This run uses the ASAP7 PDK with modified .lib files. The gates' delay, capacitance and power values were changed, so the results differ from those of the original ASAP7. The other PDK files (.lef, .gds, wire RC) are unchanged.

## src/rtl/vout_ir.sv

```systemverilog
// NEC infrared transmitter output plugin.
// Sends a full NEC frame (9 ms leader, 4.5 ms space, 32 data bits, stop burst) or a
// repeat frame (9 ms leader, 2.25 ms space, stop burst), then holds busy for a gap.
// Ports:
//   clk, reset   - system clock, synchronous active-high reset
//   send         - start request, only looked at while busy is low
//   repeat_frame - sampled with send; 1 selects a repeat frame
//   address      - NEC address, latched on accept
//   command      - NEC command, latched on accept
//   ir_out       - registered LED drive (carrier-modulated or plain envelope, optional invert)
//   busy         - high from accept through the end of the post-frame gap
//   done         - one-cycle pulse on the last cycle of the stop burst
module vout_ir #(
  parameter int unsigned TICK_DIV     = 50,
  parameter bit          CARRIER_EN   = 1'b1,
  parameter int unsigned CARRIER_HALF = 658,
  parameter int unsigned GAP_US       = 40000,
  parameter bit          INVERT       = 1'b0
) (
  input  logic       clk,
  input  logic       reset,
  input  logic       send,
  input  logic       repeat_frame,
  input  logic [7:0] address,
  input  logic [7:0] command,
  output logic       ir_out,
  output logic       busy,
  output logic       done
);

  localparam int unsigned MaxDur = (GAP_US > 9000) ? GAP_US : 9000;
  localparam int unsigned DurW   = $clog2(MaxDur + 1);
  localparam int unsigned PreW   = (TICK_DIV > 1) ? $clog2(TICK_DIV) : 1;
  localparam int unsigned CarW   = (CARRIER_HALF > 1) ? $clog2(CARRIER_HALF) : 1;

  typedef enum logic [2:0] {
    StIdle,
    StLeadM,
    StLeadS,
    StBitM,
    StBitS,
    StStopM,
    StGap
  } state_e;

  state_e            state_q, state_d;
  logic [PreW-1:0]   pre_q, pre_d;
  logic [DurW-1:0]   dur_q, dur_d, dur_last;
  logic [31:0]       shift_q, shift_d;
  logic [5:0]        bit_q, bit_d;
  logic              rep_q, rep_d;
  logic [CarW-1:0]   car_cnt_q, car_cnt_d;
  logic              car_ph_q, car_ph_d;
  logic              ir_q, ir_d;
  logic              tick, seg_end, accept, mark_d, env_d;

  // Last tick index of the current state; every state lasts dur_last+1 ticks.
  always_comb begin
    dur_last = '0;
    unique case (state_q)
      StLeadM: dur_last = DurW'(9000 - 1);
      StLeadS: dur_last = rep_q ? DurW'(2250 - 1) : DurW'(4500 - 1);
      StBitM:  dur_last = DurW'(560 - 1);
      StBitS:  dur_last = shift_q[0] ? DurW'(1690 - 1) : DurW'(560 - 1);
      StStopM: dur_last = DurW'(560 - 1);
      StGap:   dur_last = DurW'(GAP_US - 1);
      default: dur_last = '0;
    endcase
  end

  assign tick    = (pre_q == PreW'(TICK_DIV - 1));
  assign seg_end = (state_q != StIdle) && tick && (dur_q == dur_last);
  assign accept  = (state_q == StIdle) && send;

  always_comb begin
    state_d = state_q;
    shift_d = shift_q;
    bit_d   = bit_q;
    rep_d   = rep_q;
    if (accept) begin
      state_d = StLeadM;
      shift_d = {~command, command, ~address, address};
      bit_d   = '0;
      rep_d   = repeat_frame;
    end else if (seg_end) begin
      unique case (state_q)
        StLeadM: state_d = StLeadS;
        StLeadS: state_d = rep_q ? StStopM : StBitM;
        StBitM:  state_d = StBitS;
        StBitS: begin
          if (bit_q == 6'd31) begin
            state_d = StStopM;
          end else begin
            state_d = StBitM;
            shift_d = {1'b0, shift_q[31:1]};
            bit_d   = bit_q + 6'd1;
          end
        end
        StStopM: state_d = StGap;
        StGap:   state_d = StIdle;
        default: state_d = StIdle;
      endcase
    end
  end

  // Prescaler and duration counter restart on accept and on every state change, so each
  // state lasts an exact multiple of TICK_DIV cycles.
  always_comb begin
    pre_d = '0;
    dur_d = '0;
    if (state_q != StIdle && !seg_end) begin
      pre_d = tick ? '0 : pre_q + PreW'(1);
      dur_d = tick ? dur_q + DurW'(1) : dur_q;
    end
  end

  // Carrier phase restarts high on the first cycle of each mark. Every mark is entered
  // from a different state, so a state change marks the start.
  always_comb begin
    mark_d    = (state_d == StLeadM) || (state_d == StBitM) || (state_d == StStopM);
    car_cnt_d = '0;
    car_ph_d  = 1'b1;
    if (mark_d && state_d == state_q) begin
      if (car_cnt_q == CarW'(CARRIER_HALF - 1)) begin
        car_ph_d = ~car_ph_q;
      end else begin
        car_cnt_d = car_cnt_q + CarW'(1);
        car_ph_d  = car_ph_q;
      end
    end
    env_d = mark_d & (CARRIER_EN ? car_ph_d : 1'b1);
    ir_d  = env_d ^ INVERT;
  end

  always_ff @(posedge clk) begin
    if (reset) begin
      state_q   <= StIdle;
      pre_q     <= '0;
      dur_q     <= '0;
      shift_q   <= '0;
      bit_q     <= '0;
      rep_q     <= 1'b0;
      car_cnt_q <= '0;
      car_ph_q  <= 1'b0;
      ir_q      <= INVERT;
    end else begin
      state_q   <= state_d;
      pre_q     <= pre_d;
      dur_q     <= dur_d;
      shift_q   <= shift_d;
      bit_q     <= bit_d;
      rep_q     <= rep_d;
      car_cnt_q <= car_cnt_d;
      car_ph_q  <= car_ph_d;
      ir_q      <= ir_d;
    end
  end

  assign ir_out = ir_q;
  assign busy   = (state_q != StIdle);
  assign done   = (state_q == StStopM) && seg_end;

endmodule

```

## config.mk

```make
export PLATFORM = asap7
export DESIGN_NAME = vout_ir
export DESIGN_NICKNAME = d
export VERILOG_FILES = /design/src/rtl/vout_ir.sv
export SDC_FILE = /design/constraint.sdc
export NUM_CORES = 1
export LEC_CHECK = 0
export BUFFER_PORTS_ARGS = -buffer_cell BUFx2_ASAP7_75t_R
export CORE_UTILIZATION = 30
export CORNER = TC
export CTS_CLUSTER_DIAMETER = 15
export DETAILED_ROUTE_END_ITERATION = 10
export GPL_ROUTABILITY_DRIVEN = 0
export PLACE_DENSITY = 0.49
export SYNTH_ARGS = -nofsm -noshare
export SYNTH_HDL_FRONTEND = slang
export SYNTH_SLANG_ARGS = --single-unit
export TC_NLDM_LIB_FILES = /design/modified/asap7sc7p5t_AO_RVT_TT_nldm_211120.lib /design/modified/asap7sc7p5t_INVBUF_RVT_TT_nldm_220122.lib /design/modified/asap7sc7p5t_OA_RVT_TT_nldm_211120.lib /design/modified/asap7sc7p5t_SIMPLE_RVT_TT_nldm_211120.lib /design/modified/asap7sc7p5t_SEQ_RVT_TT_nldm_220123.lib
```

## constraint.sdc

```tcl
# times in ps, capacitances in fF
create_clock -name clk -period 580 [get_ports clk]
set_clock_uncertainty 20 [all_clocks]
set_input_delay 58 -clock clk [delete_from_list [all_inputs] [get_ports clk]]
set_output_delay 58 -clock clk [all_outputs]
set_load 2 [all_outputs]
```

## asap7_excerpts/config.mk

```make
# Excerpt of asap7/config.mk
# The design's config.mk overrides what is set with ?=.
export DONT_USE_CELLS          = *x1p*_ASAP7* *xp*_ASAP7*
export DONT_USE_CELLS          += SDF* ICG*
export PLACE_DENSITY ?= 0.60
export MIN_ROUTING_LAYER       ?= M2
export MIN_CLK_ROUTING_LAYER   ?= M4
export MAX_ROUTING_LAYER       ?= M7
```

## asap7_excerpts/tech.lef

```lef
# Excerpt of asap7/lef/asap7_tech_1x_201209.lef
LAYER M2
  TYPE ROUTING ;
  DIRECTION HORIZONTAL ;
  WIDTH 0.018 ;
  PITCH 0.045 0.036 ;
END M2
LAYER M3
  TYPE ROUTING ;
  DIRECTION VERTICAL ;
  PITCH 0.036 ;
  WIDTH 0.018 ;
END M3
LAYER M4
  TYPE ROUTING ;
  DIRECTION HORIZONTAL ;
  PITCH 0.048 ;
  WIDTH 0.024 ;
END M4
LAYER M5
  TYPE ROUTING ;
  DIRECTION VERTICAL ;
  PITCH 0.048 ;
  WIDTH 0.024 ;
END M5
LAYER M6
  TYPE ROUTING ;
  DIRECTION HORIZONTAL ;
  PITCH 0.064 ;
  WIDTH 0.032 ;
END M6
LAYER M7
  TYPE ROUTING ;
  DIRECTION VERTICAL ;
  PITCH 0.064 ;
  WIDTH 0.032 ;
  TYPE ROUTING ;
  DIRECTION VERTICAL ;
END M7
# Excerpt of asap7/lef/asap7sc7p5t_28_R_1x_220121a.lef
SITE asap7sc7p5t
  CLASS CORE ;
  SIZE 0.054 BY 0.270 ;
END asap7sc7p5t
```

## asap7_excerpts/setRC.tcl

```tcl
# Excerpt of asap7/setRC.tcl
# kohm/um and fF/um, for estimates until the routed wires are extracted.
set_layer_rc -layer M2 -resistance 4.62311E-02 -capacitance 1.84542E-01
set_layer_rc -layer M3 -resistance 3.63251E-02 -capacitance 1.53955E-01
set_layer_rc -layer M4 -resistance 2.03083E-02 -capacitance 1.89434E-01
set_layer_rc -layer M5 -resistance 1.93005E-02 -capacitance 1.71593E-01
set_layer_rc -layer M6 -resistance 1.18619E-02 -capacitance 1.76146E-01
set_layer_rc -layer M7 -resistance 1.25311E-02 -capacitance 1.47030E-01
set_wire_rc -signal -resistance 3.23151E-02 -capacitance 1.73323E-01
set_wire_rc -clock -resistance 5.13971E-02 -capacitance 1.44549E-01
```

## asap7_excerpts/modified/cells.lib

```liberty
/* modified .lib: these are not the original PDK's values */
/* An excerpt, not the whole library; the values are the modified ones that the flow read. Cells:
   for some kinds of gate, the type with the most instances after synthesis (run 1). It also covers
   part of the worst setup path after synthesis (run 1). Delay tables are given for some arcs of
   that path, cut to the rows and columns near its slews and loads. Further tables are examples,
   with their first few index points only. Units and nominal conditions, the same in each file, are
   given once. Everything else is left out. */
/* /design/modified/asap7sc7p5t_AO_RVT_TT_nldm_211120.lib (modified) */
library (asap7sc7p5t_AO_RVT_TT_nldm_211120) {
  delay_model : table_lookup;
  capacitive_load_unit (1,ff);
  leakage_power_unit : "1pW";
  time_unit : "1ps";
  voltage_unit : "1V";
  input_threshold_pct_fall : 50;
  input_threshold_pct_rise : 50;
  nom_voltage : 0.7;
  output_threshold_pct_fall : 50;
  output_threshold_pct_rise : 50;
  slew_lower_threshold_pct_fall : 10;
  slew_lower_threshold_pct_rise : 10;
  slew_upper_threshold_pct_fall : 90;
  slew_upper_threshold_pct_rise : 90;
  lu_table_template (delay_template_7x7_x1) {
    variable_1 : input_net_transition;
    variable_2 : total_output_net_capacitance;
  }
  power_lut_template (power_template_7x7_x1) {
    variable_1 : input_transition_time;
    variable_2 : total_output_net_capacitance;
  }
  cell (AO32x2_ASAP7_75t_R) {
    area : 0.13122;
    leakage_power () {
      value : 91.4927;
    }
    pin (Y) {
      direction : output;
      function : "(A1 * A2 * A3) + (B1 * B2)";
      internal_power () {
        related_pin : "B2";
        when : "(!A1 * !A2 * !A3 * B1)";
        rise_power (power_template_7x7_x1) {
          index_1 ("5, 10");
          index_2 ("1.44, 2.88, 5.76");
          values ( \
            "0.214134, 0.221145, 0.231741", \
            "0.210899, 0.218249, 0.228134" \
          );
        }
      }
    }
    pin (A1) {
      direction : input;
      capacitance : 0.513483;
      rise_capacitance : 0.508968;
      fall_capacitance : 0.513483;
    }
    pin (A2) {
      direction : input;
      capacitance : 0.420823;
      rise_capacitance : 0.420823;
      fall_capacitance : 0.417548;
    }
    pin (A3) {
      direction : input;
      capacitance : 0.468635;
      rise_capacitance : 0.468635;
      fall_capacitance : 0.465195;
    }
    pin (B1) {
      direction : input;
      capacitance : 0.448909;
      rise_capacitance : 0.448909;
      fall_capacitance : 0.448868;
    }
    pin (B2) {
      direction : input;
      capacitance : 0.405357;
      rise_capacitance : 0.405357;
      fall_capacitance : 0.400185;
    }
  }
  cell (AOI21x1_ASAP7_75t_R) {
    area : 0.11664;
    pin (Y) {
      direction : output;
      function : "(!A1 * !B) + (!A2 * !B)";
      timing () {
        related_pin : "A1";
        timing_sense : negative_unate;
        timing_type : combinational;
        cell_fall (delay_template_7x7_x1) {
          index_1 ("10, 20, 40");
          index_2 ("1.44, 2.88");
          values ( \
            "18.1029, 24.5791", \
            "23.0583, 29.7919", \
            "30.0423, 38.8374" \
          );
        }
      }
    }
    pin (A1) {
      direction : input;
      capacitance : 1.12365;
      rise_capacitance : 1.10982;
      fall_capacitance : 1.12365;
    }
    pin (A2) {
      direction : input;
      capacitance : 0.972922;
      rise_capacitance : 0.972922;
      fall_capacitance : 0.97209;
    }
    pin (B) {
      direction : input;
      capacitance : 1.14571;
      rise_capacitance : 1.14571;
      fall_capacitance : 1.14372;
    }
  }
}
/* /design/modified/asap7sc7p5t_INVBUF_RVT_TT_nldm_220122.lib (modified) */
library (asap7sc7p5t_INVBUF_RVT_TT_nldm_211120) {
  lu_table_template (delay_template_7x7_x1) {
    variable_1 : input_net_transition;
    variable_2 : total_output_net_capacitance;
  }
  cell (BUFx2_ASAP7_75t_R) {
    area : 0.0729;
    leakage_power () {
      value : 73.67;
    }
    pin (Y) {
      direction : output;
      function : "A";
    }
    pin (A) {
      direction : input;
      capacitance : 0.406052;
      rise_capacitance : 0.406052;
      fall_capacitance : 0.406015;
    }
  }
  cell (BUFx6f_ASAP7_75t_R) {
    area : 0.1458;
    pin (Y) {
      direction : output;
      function : "A";
      timing () {
        related_pin : "A";
        timing_sense : positive_unate;
        timing_type : combinational;
        cell_fall (delay_template_7x7_x1) {
          index_1 ("10, 20");
          index_2 ("11.52, 23.04");
          values ( \
            "24.8888, 31.9464", \
            "28.609, 35.6498" \
          );
        }
      }
    }
    pin (A) {
      direction : input;
      capacitance : 0.914181;
      rise_capacitance : 0.913284;
      fall_capacitance : 0.914181;
    }
  }
  cell (INVx1_ASAP7_75t_R) {
    area : 0.04374;
    leakage_power () {
      value : 32.23;
    }
    pin (Y) {
      direction : output;
      function : "!A";
    }
    pin (A) {
      direction : input;
      capacitance : 0.619928;
      rise_capacitance : 0.619928;
      fall_capacitance : 0.619647;
    }
  }
  cell (INVx2_ASAP7_75t_R) {
    area : 0.05832;
    pin (Y) {
      direction : output;
      function : "!A";
      timing () {
        related_pin : "A";
        timing_sense : negative_unate;
        timing_type : combinational;
        cell_rise (delay_template_7x7_x1) {
          index_1 ("20, 40");
          index_2 ("1.44, 2.88, 5.76, 11.52");
          values ( \
            "14.9454, 20.0059, 28.0537, 43.3524", \
            "20.073, 27.1127, 37.5451, 53.4603" \
          );
        }
      }
    }
    pin (A) {
      direction : input;
      capacitance : 1.19281;
      rise_capacitance : 1.19281;
      fall_capacitance : 1.19161;
    }
  }
}
/* /design/modified/asap7sc7p5t_OA_RVT_TT_nldm_211120.lib (modified) */
library (asap7sc7p5t_OA_RVT_TT_nldm_211120) {
  lu_table_template (delay_template_7x7_x1) {
    variable_1 : input_net_transition;
    variable_2 : total_output_net_capacitance;
  }
  cell (OAI21x1_ASAP7_75t_R) {
    area : 0.11664;
    leakage_power () {
      value : 113.469;
    }
    pin (Y) {
      direction : output;
      function : "(!A1 * !A2) + (!B)";
      timing () {
        related_pin : "A1";
        timing_sense : negative_unate;
        timing_type : combinational;
        cell_rise (delay_template_7x7_x1) {
          index_1 ("5, 10, 20");
          index_2 ("0.72, 1.44");
          values ( \
            "15.6007, 19.9039", \
            "17.8914, 22.2378", \
            "22.6428, 27.2147" \
          );
        }
      }
    }
    pin (A1) {
      direction : input;
      capacitance : 1.16802;
      rise_capacitance : 1.16802;
      fall_capacitance : 1.1519;
    }
    pin (A2) {
      direction : input;
      capacitance : 1.00012;
      rise_capacitance : 1.00012;
      fall_capacitance : 1.00004;
    }
    pin (B) {
      direction : input;
      capacitance : 1.31322;
      rise_capacitance : 1.31098;
      fall_capacitance : 1.31322;
    }
  }
}
/* /design/modified/asap7sc7p5t_SIMPLE_RVT_TT_nldm_211120.lib (modified) */
library (asap7sc7p5t_SIMPLE_RVT_TT_nldm_211120) {
  lu_table_template (delay_template_7x7_x1) {
    variable_1 : input_net_transition;
    variable_2 : total_output_net_capacitance;
  }
  power_lut_template (power_template_7x7_x1) {
    variable_1 : input_transition_time;
    variable_2 : total_output_net_capacitance;
  }
  cell (AND3x1_ASAP7_75t_R) {
    area : 0.08748;
    leakage_power () {
      value : 55.418;
    }
    pin (Y) {
      direction : output;
      function : "(A * B * C)";
      timing () {
        related_pin : "A";
        timing_sense : positive_unate;
        timing_type : combinational;
        cell_rise (delay_template_7x7_x1) {
          index_1 ("5, 10, 20");
          index_2 ("0.72, 1.44");
          values ( \
            "25.8458, 30.309", \
            "27.3748, 31.8939", \
            "30.7568, 35.1459" \
          );
        }
      }
    }
    pin (A) {
      direction : input;
      capacitance : 0.57796;
      rise_capacitance : 0.57732;
      fall_capacitance : 0.57796;
    }
    pin (B) {
      direction : input;
      capacitance : 0.541955;
      rise_capacitance : 0.541955;
      fall_capacitance : 0.530279;
    }
    pin (C) {
      direction : input;
      capacitance : 0.541244;
      rise_capacitance : 0.541244;
      fall_capacitance : 0.528491;
    }
  }
  cell (NAND2x1_ASAP7_75t_R) {
    area : 0.08748;
    leakage_power () {
      value : 62.9525;
    }
    pin (Y) {
      direction : output;
      function : "(!A) + (!B)";
      timing () {
        related_pin : "B";
        timing_sense : negative_unate;
        timing_type : combinational;
        cell_rise (delay_template_7x7_x1) {
          index_1 ("5, 10, 20");
          index_2 ("0.72, 1.44");
          values ( \
            "10.3554, 14.1236", \
            "12.4993, 16.1974", \
            "16.3693, 20.6393" \
          );
        }
      }
      internal_power () {
        related_pin : "B";
        rise_power (power_template_7x7_x1) {
          index_1 ("5, 10, 20");
          index_2 ("0.72, 1.44");
          values ( \
            "0.131849, 0.137093", \
            "0.126662, 0.130771", \
            "0.12153, 0.124657" \
          );
        }
      }
    }
    pin (A) {
      direction : input;
      capacitance : 0.960478;
      rise_capacitance : 0.960478;
      fall_capacitance : 0.925352;
    }
    pin (B) {
      direction : input;
      capacitance : 0.960621;
      rise_capacitance : 0.959178;
      fall_capacitance : 0.960621;
    }
  }
  cell (NOR2x1_ASAP7_75t_R) {
    area : 0.08748;
    leakage_power () {
      value : 49.2377;
    }
    pin (Y) {
      direction : output;
      function : "(!A * !B)";
      timing () {
        related_pin : "A";
        timing_sense : negative_unate;
        timing_type : combinational;
        cell_rise (delay_template_7x7_x1) {
          index_1 ("5, 10, 20");
          index_2 ("0.72, 1.44");
          values ( \
            "9.68598, 12.614", \
            "11.2552, 14.2064", \
            "13.7466, 17.0305" \
          );
        }
      }
    }
    pin (A) {
      direction : input;
      capacitance : 0.901224;
      rise_capacitance : 0.867369;
      fall_capacitance : 0.901224;
    }
    pin (B) {
      direction : input;
      capacitance : 0.915462;
      rise_capacitance : 0.915462;
      fall_capacitance : 0.913239;
    }
  }
  cell (OR3x1_ASAP7_75t_R) {
    area : 0.08748;
    leakage_power () {
      value : 67.1748;
    }
    pin (Y) {
      direction : output;
      function : "(A) + (B) + (C)";
    }
    pin (A) {
      direction : input;
      capacitance : 0.615169;
      rise_capacitance : 0.615169;
      fall_capacitance : 0.612988;
    }
    pin (B) {
      direction : input;
      capacitance : 0.575184;
      rise_capacitance : 0.563413;
      fall_capacitance : 0.575184;
    }
    pin (C) {
      direction : input;
      capacitance : 0.575482;
      rise_capacitance : 0.562612;
      fall_capacitance : 0.575482;
    }
  }
  cell (OR4x1_ASAP7_75t_R) {
    area : 0.10206;
    pin (Y) {
      direction : output;
      function : "(A) + (B) + (C) + (D)";
      timing () {
        related_pin : "C";
        timing_sense : positive_unate;
        timing_type : combinational;
        cell_fall (delay_template_7x7_x1) {
          index_1 ("20, 40");
          index_2 ("0.72, 1.44, 2.88");
          values ( \
            "49.1951, 54.3433, 62.6453", \
            "54.0565, 59.1882, 67.4768" \
          );
        }
      }
    }
    pin (A) {
      direction : input;
      capacitance : 0.620022;
      rise_capacitance : 0.620022;
      fall_capacitance : 0.616198;
    }
    pin (B) {
      direction : input;
      capacitance : 0.573929;
      rise_capacitance : 0.562717;
      fall_capacitance : 0.573929;
    }
    pin (C) {
      direction : input;
      capacitance : 0.569688;
      rise_capacitance : 0.55851;
      fall_capacitance : 0.569688;
    }
    pin (D) {
      direction : input;
      capacitance : 0.589921;
      rise_capacitance : 0.576984;
      fall_capacitance : 0.589921;
    }
  }
  cell (XNOR2x2_ASAP7_75t_R) {
    area : 0.16038;
    leakage_power () {
      value : 241.268;
    }
    pin (Y) {
      direction : output;
      function : "(A * B) + (!A * !B)";
      timing () {
        related_pin : "A";
        timing_sense : positive_unate;
        timing_type : combinational;
        when : "B";
        cell_rise (delay_template_7x7_x1) {
          index_1 ("5, 10");
          index_2 ("1.44, 2.88");
          values ( \
            "27.2598, 31.8603", \
            "28.6971, 33.297" \
          );
        }
      }
    }
    pin (A) {
      direction : input;
      capacitance : 0.953202;
      rise_capacitance : 0.949025;
      fall_capacitance : 0.953202;
    }
    pin (B) {
      direction : input;
      capacitance : 0.921541;
      rise_capacitance : 0.921541;
      fall_capacitance : 0.819055;
    }
  }
}
/* /design/modified/asap7sc7p5t_SEQ_RVT_TT_nldm_220123.lib (modified) */
library (asap7sc7p5t_SEQ_RVT_TT_nldm_220123) {
  lu_table_template (delay_template_7x7) {
    variable_1 : input_net_transition;
    variable_2 : total_output_net_capacitance;
  }
  power_lut_template (passive_power_template_7x1) {
    variable_1 : input_transition_time;
  }
  cell (DFFHQNx1_ASAP7_75t_R) {
    area : 0.2916;
    leakage_power () {
      value : 209.061;
    }
    pin (QN) {
      direction : output;
      function : "IQN";
      timing () {
        related_pin : "CLK";
        timing_sense : non_unate;
        timing_type : rising_edge;
        cell_fall (delay_template_7x7) {
          index_1 ("5, 10, 20");
          index_2 ("2.88, 5.76, 11.52");
          values ( \
            "51.8715, 62.8067, 80.9625", \
            "53.4011, 64.3366, 82.4879", \
            "56.2798, 67.218, 85.3757" \
          );
        }
      }
    }
    pin (CLK) {
      direction : input;
      capacitance : 0.356052;
      rise_capacitance : 0.35585;
      fall_capacitance : 0.356052;
      internal_power () {
        when : "(!D * !QN)";
        fall_power (passive_power_template_7x1) {
          index_1 ("5, 10");
          values ( \
            "0.487761, 0.484844" \
          );
        }
      }
    }
    pin (D) {
      direction : input;
      capacitance : 0.419117;
      rise_capacitance : 0.419117;
      fall_capacitance : 0.41678;
    }
    ff (IQN,IQNN) {
      clocked_on : "CLK";
      next_state : "!D";
    }
  }
}
```

# results with the modified .lib
[Yosys cells after proc, flatten, opt, wreduce, memory -nomap -nowiden]
Index checks and enable logic that the tools add are counted.
Word-level totals
  input port bits: 20
  output and inout bits: 3
  logic and storage cells: 69
  register bits: 76
Operators by class
  bitwise operators: 7
  $add $sub $neg: 4
  reductions and logical operators: 20
  equal/unequal tests: 15
  muxes and demuxes: 14
Operators by type and width (count)
  32-bit two-way mux: 4
  16-bit case mux with 5 select lines: 1
  16-bit by 1-bit adder with 16-bit output, second input constant: 1
  16-bit equality test: 1
  8-bit inverter: 2
  3-bit case mux with 5 select lines: 1
  13-bit two-way mux: 1
  6-bit by 1-bit adder with 6-bit output, second input constant: 2
  3-bit equality test, second input constant: 4
  3-bit two-way mux: 4
  11-bit two-way mux: 1
  10-bit by 1-bit adder with 10-bit output, second input constant: 1
  10-bit equality test, second input constant: 1
  3-bit by 2-bit equality test with 1-bit output, second input constant: 3
  3-bit by 1-bit equality test with 1-bit output, second input constant: 2
  6-bit by 5-bit equality test with 1-bit output, second input constant: 1
  6-bit equality test, second input constant: 1
  1-bit logical AND: 6
  3-bit AND reduction: 2
  2-bit OR reduction: 3
  3-bit OR reduction: 2
  1-bit inverter: 4
  2-bit nonzero test: 2
  3-bit equality test: 1
  other kinds (7): 9

[Depth between registers and ports, before layout]
Gate-level depths: netlist (run 1).
  depth in word-level cells: 13
  depth in mapped cells: 12
  gate-level depth less buffers: 8

[Worst setup path after synthesis (run 1)]
OpenSTA, ideal clock, no wires.
  kind: reg2reg
  start: register state_q[2]
  end: register shift_q[25]
  setup slack: 81.5 ps
  arrival: 459.8 ps
  clock period less this slack: 498.5 ps
  cell stages (with the launch flop): 12
  required time: 541.3 ps
  buffers on the path: 3
  setup time: 18.7 ps
  path through: DFFHQNx1 -> INVx2 -> BUFx3 -> AO21x2 -> AOI21x1 -> OR5x1 -> OR3x1 -> OR4x1 -> BUFx6f -> BUFx12f -> NAND2x1 -> AO32x2
Between the ends
  longest elaborated chain between the ends: 7
  elaborated cells on any way between the ends: 19
  those cells by class: eq/ne: 8; mux: 2; reduce/logical: 9
RTL lines
  from (decl): RTL line 46  | state_e state_q, state_d;
  from (signal assigned): RTL line 137  | state_q <= StIdle;
  from (signal assigned): RTL line 147  | state_q <= state_d;
  3-bit equality test / 3-bit by 2-bit equality test with 1-bit output (equally long branches): RTL line 60  | unique case (state_q)
  2-bit OR reduction (no source line)
  16-bit case mux with 5 select lines: RTL line 60
  16-bit equality test: RTL line 72  | assign seg_end = (state_q != StIdle) && tick && (dur_q == dur_last);
  1-bit logical AND: RTL line 72
  2-bit nonzero test (no source line)
  3-bit AND reduction (no source line)
  to (signal assigned): RTL line 150  | shift_q <= shift_d;
  to (decl): RTL line 49  | logic [31:0] shift_q, shift_d;
Several ways; a longest one is shown, not always the timed one.
A chain may end at the register's enable or synchronous reset.

[Final worst setup path (run 1)]
  start: register state_q[1]
  end: output port done
Between the ends
  longest elaborated chain between the ends: 6
  elaborated cells on any way between the ends: 13
  those cells by class: eq/ne: 7; mux: 1; reduce/logical: 5
RTL lines
  3-bit equality test / 3-bit by 2-bit equality test with 1-bit output (equally long branches): RTL line 60, 161
  2-bit OR reduction (no source line)
  16-bit case mux with 5 select lines: RTL line 60
  16-bit equality test: RTL line 72
  1-bit logical AND: RTL line 72
  1-bit logical AND *: RTL line 161  | assign done = (state_q == StStopM) && seg_end;
  to (decl): RTL line 28  | output logic done
Mark *: on every way between the ends. The rest lies on a longest branch, timed or not.

[The excerpt's cells in the synthesized netlist (run 1)]
Cells by type
  NAND2x1: count 81, area of all instances 7.086 um^2
  DFFHQNx1: count 76, area of all instances 22.162 um^2
  AND3x1: count 38, area of all instances 3.324 um^2
  INVx1: count 37, area of all instances 1.618 um^2
  AO32x2: count 27, area of all instances 3.543 um^2
  OR3x1: count 26, area of all instances 2.274 um^2
  BUFx2: count 17, area of all instances 1.239 um^2
  OAI21x1: count 14, area of all instances 1.633 um^2
  NOR2x1: count 12, area of all instances 1.050 um^2
  BUFx6f: count 10, area of all instances 1.458 um^2
  OR4x1: count 9, area of all instances 0.919 um^2
  XNOR2x2: count 8, area of all instances 1.283 um^2
  AOI21x1: count 5, area of all instances 0.583 um^2
  INVx2: count 2, area of all instances 0.117 um^2
  other types (34): count 137, area of all instances 16.330 um^2
  total: count 499, area of all instances 64.619 um^2

[Worst setup path after synthesis (run 1), arc by arc]
OpenSTA, ideal clock, no wires.
Launch
  kind: reg2reg
  launch clock arrival: 0.0 ps
Arc by arc
  DFFHQNx1: pins CLK->QN, edges rise->fall, slew at the input 0.0 ps, output load 3.19 fF, cell delay 51.5 ps, arrival at the output 51.5 ps
  INVx2: pins A->Y, edges fall->rise, slew at the input 32.5 ps, output load 3.67 fF, cell delay 27.1 ps, arrival at the output 78.6 ps
  BUFx3: pins A->Y, edges rise->rise, slew at the input 32.0 ps, output load 5.85 fF, cell delay 31.8 ps, arrival at the output 110.4 ps
  AO21x2: pins A2->Y, edges rise->rise, slew at the input 22.7 ps, output load 2.76 fF, cell delay 45.0 ps, arrival at the output 155.4 ps
  AOI21x1: pins A1->Y, edges rise->fall, slew at the input 27.4 ps, output load 1.59 fF, cell delay 26.4 ps, arrival at the output 181.8 ps
  OR5x1: pins E->Y, edges fall->fall, slew at the input 30.3 ps, output load 1.73 fF, cell delay 70.6 ps, arrival at the output 252.4 ps
  OR3x1: pins B->Y, edges fall->fall, slew at the input 29.7 ps, output load 1.73 fF, cell delay 47.8 ps, arrival at the output 300.2 ps
  OR4x1: pins C->Y, edges fall->fall, slew at the input 23.8 ps, output load 0.91 fF, cell delay 51.5 ps, arrival at the output 351.7 ps
  BUFx6f: pins A->Y, edges fall->fall, slew at the input 19.5 ps, output load 12.14 fF, cell delay 28.8 ps, arrival at the output 380.6 ps
  BUFx12f: pins A->Y, edges fall->fall, slew at the input 19.5 ps, output load 9.93 fF, cell delay 24.3 ps, arrival at the output 404.9 ps
  NAND2x1: pins B->Y, edges fall->rise, slew at the input 11.9 ps, output load 0.42 fF, cell delay 11.6 ps, arrival at the output 416.5 ps
  AO32x2: pins A2->Y, edges rise->rise, slew at the input 17.9 ps, output load 0.42 fF, cell delay 43.3 ps, arrival at the output 459.8 ps
At the end point
  arrival: 459.8 ps
  required time: 541.3 ps
  setup slack: 81.5 ps

# results with the modified .lib
==> run summary, run 1 <==
The run finished with clean final reports. In this run the worst path has a maximum fanout of 16. After synthesis the cells add up to 64.6 sq um. The number of max-capacitance violations reported is 0. The clock sink total is 76. The number of failing hold endpoints at the final stage is 0. The internal power of the cells totals 0.000194 W. Net switching is 27.9% of the power. The nature of the critical path startpoint is a flip-flop. Across the VDD grid, the largest voltage drop is 989 uV. The average vias per placed instance is 7.03. The x dimension of the die came out at 16.7 microns. The tree is rooted in a BUFx4.

In this run the tightest slew margin relative to its limit is 30.2%. The final total negative setup slack came out at 0 ps. Input and output buffers added on the ports amount to 22. The final non-filler cell area is 68.3 sq um. Setup violations remaining at the end of the flow were counted as 0. The via count of the first global-routing pass is ~4000. The total half-perimeter wirelength after legalization and detailed placement is approximately 870 microns. The first routing iteration left around 130 violations.

The pin count of the biggest net entering global routing is 38. Measured in cells, the most critical reg-to-reg path has a length of 9. The worst hold path belongs to the class in -> reg. The TritonCTS buffer count came out at 9. Final hold analysis gives a worst-case slack of between 6 and 7 ps.

The routed layout has ~4400 vias. The sequential standard cell area came out at 22.2 sq um. The first global-routing pass estimated 1980 microns of wire. The die area is 278 sq um. In this run the critical register-to-register path is captured at shift_q[14]$_SDFFE_PP0P_. The combinational group share of total power is 12.3%. The depth of the CTS H-tree is 3.

Clock-pin slew was measured on the worst setup and hold paths at about 25 ps. The total of fill cells in the finished design came out at 1000. The slack of the worst reg-to-reg path came out at 22 ps.

Once the floorplan was initialized, standard cells occupied 30.3% of the core. STA classifies the critical path endpoint as a primary output. Across every metal layer, demand over resource in global routing totals 5.50%. The yosys synthesis warning count came out at 1.

The sequential share of the synthesized area is 34.3%. For hold timing, the worst endpoint is shift_q[2]$_SDFFE_PP0P_. The chip height came out at 16.7 microns. At the later pin of the worst-skew pair, clock insertion delay measures 66 ps.

The number of nets still failing antenna checks after routing is 0. The number of standard-cell rows in the floorplan came out at between 50 and 60. The reg-to-reg critical path startpoint is state_q[2]$_SDFF_PP0_. The number of instances in the synthesized netlist came out at 499. The placeable core region came out at 213 sq um.

Summed over all layers, the routed wires come to approximately 1200 microns. The share of post-route cells with drive strength above 1 is 33.0%. The reported leakage power is 45.5 nW. For this run, the top clock speed supported by timing is between 1500 and 2000 MHz. The post-detailed-route wirelength per cell came out at 2.01 microns. The sequential group share of total power is 52.6%. The number of search-and-repair iterations in the first detailed-routing pass came out at 4. The minimum period implied by the final worst setup slack came out at 559 ps.

Data arrives at the worst endpoint at roughly 480 ps. The worst hold path begins at address[2]. The net count of the finished layout is 527. Counting distinct cell types in the post-synthesis netlist gives 48.

The slew at the pin closest to its max-slew limit is 223 ps. The largest buffer count on any clock path is 2. For this design the total switching power over the nets is between 0.00007 and 0.00008 W.

23 I/O pins were placed. The post-synthesis register bit count is 76. From synthesis to final layout, the design area changed by 5.66%.

The mean post-synth cell area came out at ~0.13 sq um. Setup repair after global routing left no endpoint under its margin. For this run, design rule violations remaining after detail routing come to 0.

The multi-input combinational cells in the finished layout cover a total of 35.9 sq um. The number of max-slew violations in the final report is 0. The power per standard cell area is 3940 nW/um^2.

The number of nets in the synthesized netlist is 519. The cell area after placement came out at between 60 and 70 sq um. STA puts the critical path data required time at approximately 500 ps. The worst hold path passes through 2 cells. The worst setup path is of the reg -> out kind.

The total overflow reported by the global router is 0. The final period utilization is 96.3%. The number of inserted diodes is 0.

At the end of the flow the core is filled with cells to 32.0%. The share of total power in the clock network is 35.1%. The TritonCTS clock tree is done.
## logic make-up after synthesis
group	Yosys count	synth area share, %
AO/OA/AOI/OAI	91	17.4
flip-flops	76	34.3
XOR/XNOR	18	4.54
buffers and inverters	82	10.2
AND/OR/NAND/NOR	232	33.6
## worst max-delay path by stage
| stage | startpoint | to | slack, ps | depth (start not counted) |
|---|---|---|---|---|
| after floorplan | state_q[2]$_SDFF_PP0_ | shift_q[25]$_SDFFE_PP0P_ | 82 | 11 |
| after global placement | pre_q[3]$_SDFF_PP0_ | bit_q[4]$_SDFFE_PP0P_ | 43 | 9 |
| after detailed placement | state_q[0]$_SDFF_PP0_ | car_cnt_q[5]$_SDFF_PP0_ | 39 | 8 |
| after CTS | state_q[1]$_SDFF_PP0_ | done | 1 | 9 |
| after global routing | state_q[1]$_SDFF_PP0_ | done | 5 | 9 |
| final | state_q[1]$_SDFF_PP0_ | done | 21 | 9 |
## Yosys cell counts, drive strengths merged
cell    number  area share, %
NAND2       82             11
DFFHQN      76             34
AND3        43            5.9
BUF         42            7.4
INV         40            2.8
AO32        35            6.9
OR3         26            3.5
AND2        21            3.0
OR2         15            2.1
AO21        14            1.9
OAI21       14            2.5
NOR2        12            1.6
OR4         11            1.8
OA211       10            1.8
OR5         10            1.8
XNOR2       10            2.5
AND4         8            1.3
XOR2         8            2.0
AOI21        5           0.90
OA21         4           0.63
AO211        2           0.72
AO31         2           0.72
AOI22        2           0.45
NOR3         2           0.50
AND5         1           0.45
AO221        1           0.23
AO22         1           0.23
NAND3        1           0.45
OA31         1           0.34
## critical path, stage by stage (launching register included)
cell	delay, ps
DFFHQNx1	58
BUFx4f	37
NAND2x1	30
AOI21x1	26
OR4x2	63
AO22x2	51
OR5x1	71
NOR2x1	18
AND3x1	32
BUFx2	25
## power by group through the flow
stage	logic, W	clock network [W]	registers (W)
final	0.0000332	0.0000945	0.000141
after floorplan	0.0000284	0	0.000146
after global routing	0.0000349	0.000102	0.000142
after global placement	0.0000323	0	0.000147
after CTS	0.0000327	0.0000977	0.000142
after detailed placement	0.0000324	0	0.000147
## registers in the layout (all words and copies together), names as in the netlist
register / count
rep_q: 1
shift_q: 32
state_q: 3
dur_q: 16
car_ph_q: 1
pre_q: 6
bit_q: 6
ir_out: 1
car_cnt_q: 10
## per-layer routing
layer	wire length, microns	global-route usage, %
M6	0	0
M2	536	12.9
M4	78	1.78
M5	27	1.57
M7	0	0
M3	604	10.6
## metrics by stage
stage	power (W)	cells	setup WS, ps
global route	0.000279	620	5.32
floorplan	0.000174	499	81.5
detailed placement	0.000180	597	38.9
finish	0.000269	620	21.4
CTS	0.000272	614	1.15
global placement	0.000180	597	43.1
## layout make-up
type,count,area share (%)
sequential,76,32.5
clock buffer,10,1.73
tap,108,4.61
timing repair buffer,39,4.83
multi-input combinational,341,52.6
inverter,40,2.65
clock inverter,6,1.15
## placed cells by master, fill, tap and decap left out, types with 2 or more instances in the layout
cell       n
AND2x2    20
AND3x1    38
AND3x2     5
AND4x1     7
AO211x2    2
AO21x1    13
AO31x2     2
AO32x1     8
AO32x2    27
AOI21x1    5
AOI22x1    2
BUFx2     26
BUFx3      8
BUFx4      9
BUFx6f     4
DFFHQNx1  76
INVx1     37
INVx2      2
INVx4      3
INVx5      2
NAND2x1   81
NOR2x1    12
NOR3x1     2
OA211x2   10
OA21x2     4
OAI21x1   14
OR2x2     14
OR3x1     26
OR4x1      9
OR4x2      2
OR5x1      9
XNOR2x1    2
XNOR2x2    8
XOR2x2     7
## timing repair
item,in CTS,in global routing
setup buffers,0,3
endpoints found under the setup margin,1,1
resized for setup,1,0
pin swaps,0,0
gates cloned,0,0
hold buffers,1,3
hold endpoints to repair,1,3
No activity file was read; power rests on OpenSTA's default activity.
==> run 2, diff against run 1 <==
Settings changed: SETUP_SLACK_MARGIN set to 40.0.
# results with the modified .lib
==> run summary, run 2 (synthesis results as in run 1) <==
The placeable core region came out at 213 sq um. The peak supply drop is 1030 uV. The number of failing hold endpoints at the final stage came out at 0. The analysis attributes to cell leakage a power of between 40 and 50 nW. Setup repair after global routing could not meet its margin everywhere. The worst register-to-register path ends at shift_q[28]$_SDFFE_PP0P_. For the pin with the worst max-slew slack, the measured transition is 227 ps.

The starting utilization of the core area is 30.3%. The flow ran to the end, and the final reports show no timing, DRC or antenna violations. The register with the most flip-flops in the layout has 32 of them. The library cells used most frequently in the layout, excluding fill and tap cells, are NAND2x1 (80), DFFHQNx1 (74), AND3x1 (37), INVx1 (36), BUFx3 (28). The number of inserted diodes came out at 0. The largest registers in the layout are shift_q (32), dur_q (16), car_cnt_q (10).

The number of primary I/O pins is 23. The clock net in this run drives a total of 76 sinks. The largest buffer count on any clock path came out at 2.

The die area is 278 sq um. The clock input transition at the sequential cells of the worst setup and hold paths is 25 ps. The commonest non-fill, non-tap cell in the layout is NAND2x1.

Of the cells placed in the final design, the portion with a size suffix greater than 1 is 37.6%. The TritonCTS buffer count is 9. The H-tree was split into 3 levels. TritonCTS built the clock tree. The share of total power in the clock network is approximately a third. The worst setup path is captured at a flip-flop. The hold path endpoint is shift_q[2]$_SDFFE_PP0P_. The die is 16.7 microns wide. For this block, the via count after detailed routing is roughly 4500. The setup path with the least slack is of type reg -> reg.

The area growth from synthesis to layout came out at 10.2%. The sequential group share of total power came out at 52.0%. The number of standard-cell rows in the floorplan is 54.

The tree is rooted in a BUFx4. The endpoint arrival time on the critical path came out at approximately 570 ps. After detailed routing, the number of vias per cell comes to 6.92. The data required time of the worst path came out at 620 ps. For the final routed database, the setup TNS stands at 0 ps. For this run, the post-layout net count is 552. The timing-limited maximum frequency came out at 1880 MHz.

Setup violations remaining at the end of the flow were counted as 0. The smallest clock period supported by the final layout is computed as 531 ps. Entering global routing, the biggest net connects 38 pins.

The remaining routing DRC violations is 0. In this run the worst path has a maximum fanout of 33. The worst hold path was traced through 2 stages. The number of search-and-repair iterations in the first detailed-routing pass came out at 4. The worst slew margin relative to its limit is 29.2%. The startpoint of the tightest hold check path is address[2]. The via count of the first global-routing pass came out at 4060. During placement, the flow inserted port buffers numbering 22. The power per standard cell area came out at 3830 nW/um^2. Net switching is 27.8% of the power. The type of the tightest min-delay check is in -> reg. Summed over all layers, the global routing overflow is 0.

The number of placed cells counting well taps came out at 597. The worst register-to-register path begins at state_q[0]$_SDFF_PP0_. The cell-internal power came out at 0.000197 W. The total wire length came out at 1270 microns. For this design the total switching power over the nets is 0.0000759 W. The number of nets still failing antenna checks after routing came out at 0. The number of cells on the worst reg-to-reg path is 11. The register ranked first by flip-flop count is shift_q. Once layout is complete, the cells apart from fillers number 645.

The detailed router's first-iteration violation count came out at 109. The slack of the worst reg-to-reg path is 49 ps. The post-detailed-route wirelength per cell is 1.97 microns.

The first-pass GRT wire length came out at 1990 microns. Summed over all nets, the half-perimeter wirelength after detailed placement is 867 microns. The die is 16.7 microns tall. The number of max-capacitance violations reported came out at 0.

The overall power consumption is 0.000273 W. The worst setup path is launched from a flip-flop. The combinational group share of total power is 13.4%. Clock latency on the worst-skew pair, taken at its later pin, is between 60 and 70 ps.

In the global route stage, overall resource usage came out at roughly 5.6%. The final period utilization came out at 91.6%. The number of max-slew violations in the final report is 0.
[run 2: changes by cell type in the layout (fill, tap and decap cells not counted), sizes merged]
cell | previous run | this run
BUF | 49 | 74
[run 2: layout make-up]
| class | instances | area (sq um) |
|---|---|---|
| Inverter | 40 | 1.91 |
| Sequential cell | 76 | 22.2 |
| Clock inverter | 6 | 0.787 |
| Clock buffer | 10 | 1.18 |
| Multi-Input combinational cell | 341 | 36.1 |
| Tap cell | 108 | 3.15 |
| Fill cell | 1008 | 142 |
| Timing Repair Buffer | 64 | 5.83 |
[run 2: worst max-delay path by stage]
stage                                     start                        to  slack (ps)  cells past startpoint
after CTS                 state_q[2]$_SDFF_PP0_                      done          40                      9
final                     state_q[0]$_SDFF_PP0_  shift_q[28]$_SDFFE_PP0P_          49                     11
after floorplan           state_q[2]$_SDFF_PP0_  shift_q[25]$_SDFFE_PP0P_          82                     11
after detailed placement  state_q[0]$_SDFF_PP0_   car_cnt_q[5]$_SDFF_PP0_          39                      8
after global routing      state_q[0]$_SDFF_PP0_                      done          38                      9
after global placement      pre_q[3]$_SDFF_PP0_     bit_q[4]$_SDFFE_PP0P_          43                      9
[run 2: worst max-delay path: stages, from the launching register on]
cell and delay [ps]:
DFFHQNx2 65, BUFx6f 27, BUFx3 18, AND3x2 46, NOR2x1 20, XNOR2x2 37, AO32x2 58, AND3x2 48
AND5x2 50, BUFx6f 38, NAND2x1 19, AO32x2 61
[run 2: per-layer routing]
| layer | vias up | share of wire, % | routed length [microns] | track usage [%] |
|---|---|---|---|---|
| M1 | 1802 | - | - | - |
| M2 | 2443 | 42 | 538 | 13.0 |
| M3 | 186 | 48 | 610 | 10.6 |
| M4 | 31 | 7.0 | 89 | 1.84 |
| M5 | 0 | 2.6 | 33 | 1.77 |
| M6 | 0 | 0 | 0 | 0 |
| M7 | - | 0 | 0 | 0 |
[run 2: what timing repair did]
item	4_1_cts	5_1_grt
gates resized for setup	8	17
cloned	1	1
hold buffers	1	3
setup buffers	9	17
pin swaps	4	10
endpoints found under the setup margin	31	44
hold endpoints to repair	1	3
[run 2: power groups by stage]
stage	Clock (W)	Sequential (W)	Combinational, W
after floorplan	0	0.000146	0.0000284
after global routing	0.000102	0.000142	0.0000383
final	0.0000945	0.000142	0.0000364
after detailed placement	0	0.000147	0.0000324
after global placement	0	0.000147	0.0000323
after CTS	0.0000977	0.000142	0.0000342
[run 2: through the flow]
| step | hold slack (ps) | worst slack, ps | utilization (%) | instance area [sq um] |
|---|---|---|---|---|
| 2_1_floorplan | 36.1 | 81.5 | - | 64.6 |
| 3_3_place_gp | 47.8 | 43.1 | 30.8 | 65.7 |
| 3_5_place_dp | 47.4 | 38.9 | 30.8 | 65.7 |
| 4_1_cts | 1.42 | 40.1 | 32.3 | 69.0 |
| 5_1_grt | 0.922 | 37.9 | 33.4 | 71.2 |
| 6_report | 5.96 | 48.8 | 33.4 | 71.2 |
==> run 3, diff against run 2 <==
Settings changed: GPL_TIMING_DRIVEN set to 0.
# results with the modified .lib
==> run summary, run 3 (synthesis results as in run 1) <==
The number of max-slew violations in the final report came out at 0. Clock-pin slew was measured on the worst setup and hold paths at between 20 and 25 ps. In the final layout, the registers with the most flip-flops are shift_q (32), dur_q (16), car_cnt_q (10).

Leaving out fill and tap cells, the most frequent cell in the layout is NAND2x1. STA puts the critical path data required time at 502 ps. The slack of the worst reg-to-reg path came out at roughly 55 ps. The count of endpoints failing setup in the final report is 0. TritonCTS built the clock tree.

The cell type of the slowest stage on the worst timing path is OR5x1. Across the run, the number of max-cap violations was 0. The post-detailed-route wirelength per cell is 1.96 microns. In this run the deepest clock path goes through 2 buffers. The signal on the critical path passes through INVx2 -> BUFx3 -> OA211x2 -> XNOR2x1 -> OR4x1 -> OR5x1 -> NOR2x1 -> AND3x1 -> BUFx3. The floorplan step defined a die boundary enclosing 278 sq um. The M4 wirelength from detailed routing came out at 68 microns. For the pin with the worst max-slew slack, the measured transition is 70.1 ps. In the final layout, the share of cells above drive strength 1 is 38.3%. Entering global routing, the biggest net connects 17 pins.

The number of nets still failing antenna checks after routing came out at 0. The via count came out at 4480. After detailed routing, the total wire length is roughly 1300 microns.

The largest stage delay on the critical path came out at between 60 and 70 ps. In this run the tightest slew margin relative to its limit is between 70 and 80%. The worst hold path terminates at shift_q[0]$_SDFFE_PP0P_.

The placeable core region is 213 sq um. The timing-limited maximum frequency came out at roughly 1900 MHz. The sum of M3 wire segment lengths after detailed routing is 633 microns. The final period utilization is 91.3%. Setup repair after global routing could not meet its margin everywhere. The clock reaches the later pin of the worst-skew pair after 65 ps.

On the critical path the largest part of the delay comes from simple AND/OR/NAND/NOR gates. The type of the tightest min-delay check is in -> reg. The remaining routing DRC violations came out at 0. The routed length on M2 is 565 microns. The maximum fanout count along the critical path is 6. For the worst flop-to-flop path, the logic depth is 11. The register with the most flip-flops in the layout has 32 of them. The number of placed cells counting well taps is 629. The total half-perimeter wirelength after legalization and detailed placement is 949 microns. The endpoint arrival time on the critical path is about 450 ps. The non-filler instance count after layout came out at 659. In this run the critical register-to-register path is launched from state_q[2]$_SDFF_PP0_.

The reported leakage power came out at 51.1 nW. The area growth from synthesis to layout is 12.3%. The number of failing hold endpoints at the final stage is 0. More flip-flops sit in one register than any other, and that register is shift_q. The cell count of the worst hold path is 2. The startpoint of the tightest hold check path is address[0]. The setup path with the least slack is of type reg -> out. The power per standard cell area came out at 3760 nW/um^2. The TritonCTS buffer count is 9. The nature of the critical path startpoint is a flip-flop. The overall fraction of global-route tracks in use is 5.71%. The detailed router's first-iteration violation count came out at around 120. At the end of the flow, the number of nets in the layout was 566. The depth of the CTS H-tree came out at 3. The number of port buffers came out at 22. The clock sink total is between 70 and 80.

The minimum period implied by the final worst setup slack is 530 ps. The root buffer cell chosen for the clock tree is BUFx4. The total overflow reported by the global router came out at 0. The peak supply drop is 1300 uV. After routing, the total negative slack on setup checks comes to 0 ps. In the layout the commonest cells are NAND2x1 (81), DFFHQNx1 (76), BUFx2 (40), AND3x1 (38), INVx1 (35). After filler insertion, the fill cell instance count of the layout stands at 995. Before antenna repair, the detailed router went through 3 iterations. The x dimension of the die is 16.7 microns.

The flow ran to the end, and the final reports show no timing, DRC or antenna violations. The via count of the first global-routing pass is approximately 4300. The most numerous cell type found on the critical path is BUFx3. The number of buffers and inverters on the critical path came out at 3.

The least setup slack across all paths after layout came out at 50.4 ps. The starting utilization of the core area is a little under a third. The chip height is 16.7 microns.

The first global-routing pass estimated 2060 microns of wire. The minimum setup slack after placement is 42.3 ps. 0 antenna diodes ended up in the layout. The average vias per placed instance came out at 6.80. STA classifies the critical path endpoint as a primary output. The endpoint identified for the worst register-to-register timing path is shift_q[14]$_SDFFE_PP0P_. 23 I/O pins were placed. The number of standard-cell rows in the floorplan is 54.
## run 3: cell types whose count changed in the layout (fill, tap and decap cells not counted), sizes merged
cell	delta
BUF	+14
CKINVDC	-1
INV	+1
## run 3: timing repair
action | 4_1_cts | 5_1_grt
setup buffers | 7 | 4
gates resized for setup | 6 | 1
pin swaps | 8 | 6
hold endpoints to repair | 1 | 2
hold buffers | 1 | 2
setup endpoints to repair | 2 | 8
## run 3: cell type report
type | count | area, sq um | share of cell area [%]
clock inverters | 6 | 0.612 | 0.844
plain buffers | 42 | 4.83 | 6.65
clock buffers | 10 | 1.18 | 1.63
inverters | 40 | 1.84 | 2.53
well taps | 108 | 3.15 | 4.34
repair buffers | 36 | 2.80 | 3.86
flip-flops and latches | 76 | 22.2 | 30.5
multi-input cells | 341 | 36.0 | 49.6
## run 3: how the worst max path moves through the flow
stage,from,to,slack (ps),cells past startpoint
2_1_floorplan,state_q[2]$_SDFF_PP0_,shift_q[25]$_SDFFE_PP0P_,82,11
3_3_place_gp,state_q[2]$_SDFF_PP0_,shift_q[18]$_SDFFE_PP0P_,42,11
3_5_place_dp,state_q[2]$_SDFF_PP0_,shift_q[15]$_SDFFE_PP0P_,42,11
4_1_cts,state_q[1]$_SDFF_PP0_,done,42,10
5_1_grt,state_q[0]$_SDFF_PP0_,done,30,9
6_report,state_q[2]$_SDFF_PP0_,done,50,9
## run 3: layer usage
metal,track usage [%],part of all wire [%]
M6,0,0
M3,11.5,49
M7,0,0
M4,1.88,5.3
M5,1.51,1.9
M2,12.9,44
## run 3: per-stage QoR
stage	hold slack, ps	util, %	instance area [sq um]	total power (W)
5_1_grt	0.194	34.0	72.6	0.000282
3_5_place_dp	48.9	32.5	69.4	0.000181
2_1_floorplan	36.1	-	64.6	0.000174
3_3_place_gp	48.4	32.5	69.4	0.000181
4_1_cts	0.266	33.7	72.0	0.000276
6_report	5.34	34.0	72.6	0.000273
## run 3: power by group
group / total (W) / internal, W / switching [W] / leakage [nW]
clock: 0.0000957 / 0.0000410 / 0.0000548 / 1.28
combinational: 0.0000364 / 0.0000185 / 0.0000178 / 34.5
sequential: 0.000141 / 0.000137 / 0.00000384 / 15.3
## run 3: worst register-to-register path, stage by stage (launching register included)
cell	delay, ps
DFFHQNx1	62
BUFx6f	31
BUFx3	25
NAND2x1	23
AND4x1	40
AO211x2	39
OA211x2	53
AND3x1	51
AND5x2	69
BUFx6f	33
NAND2x1	17
AO32x2	58
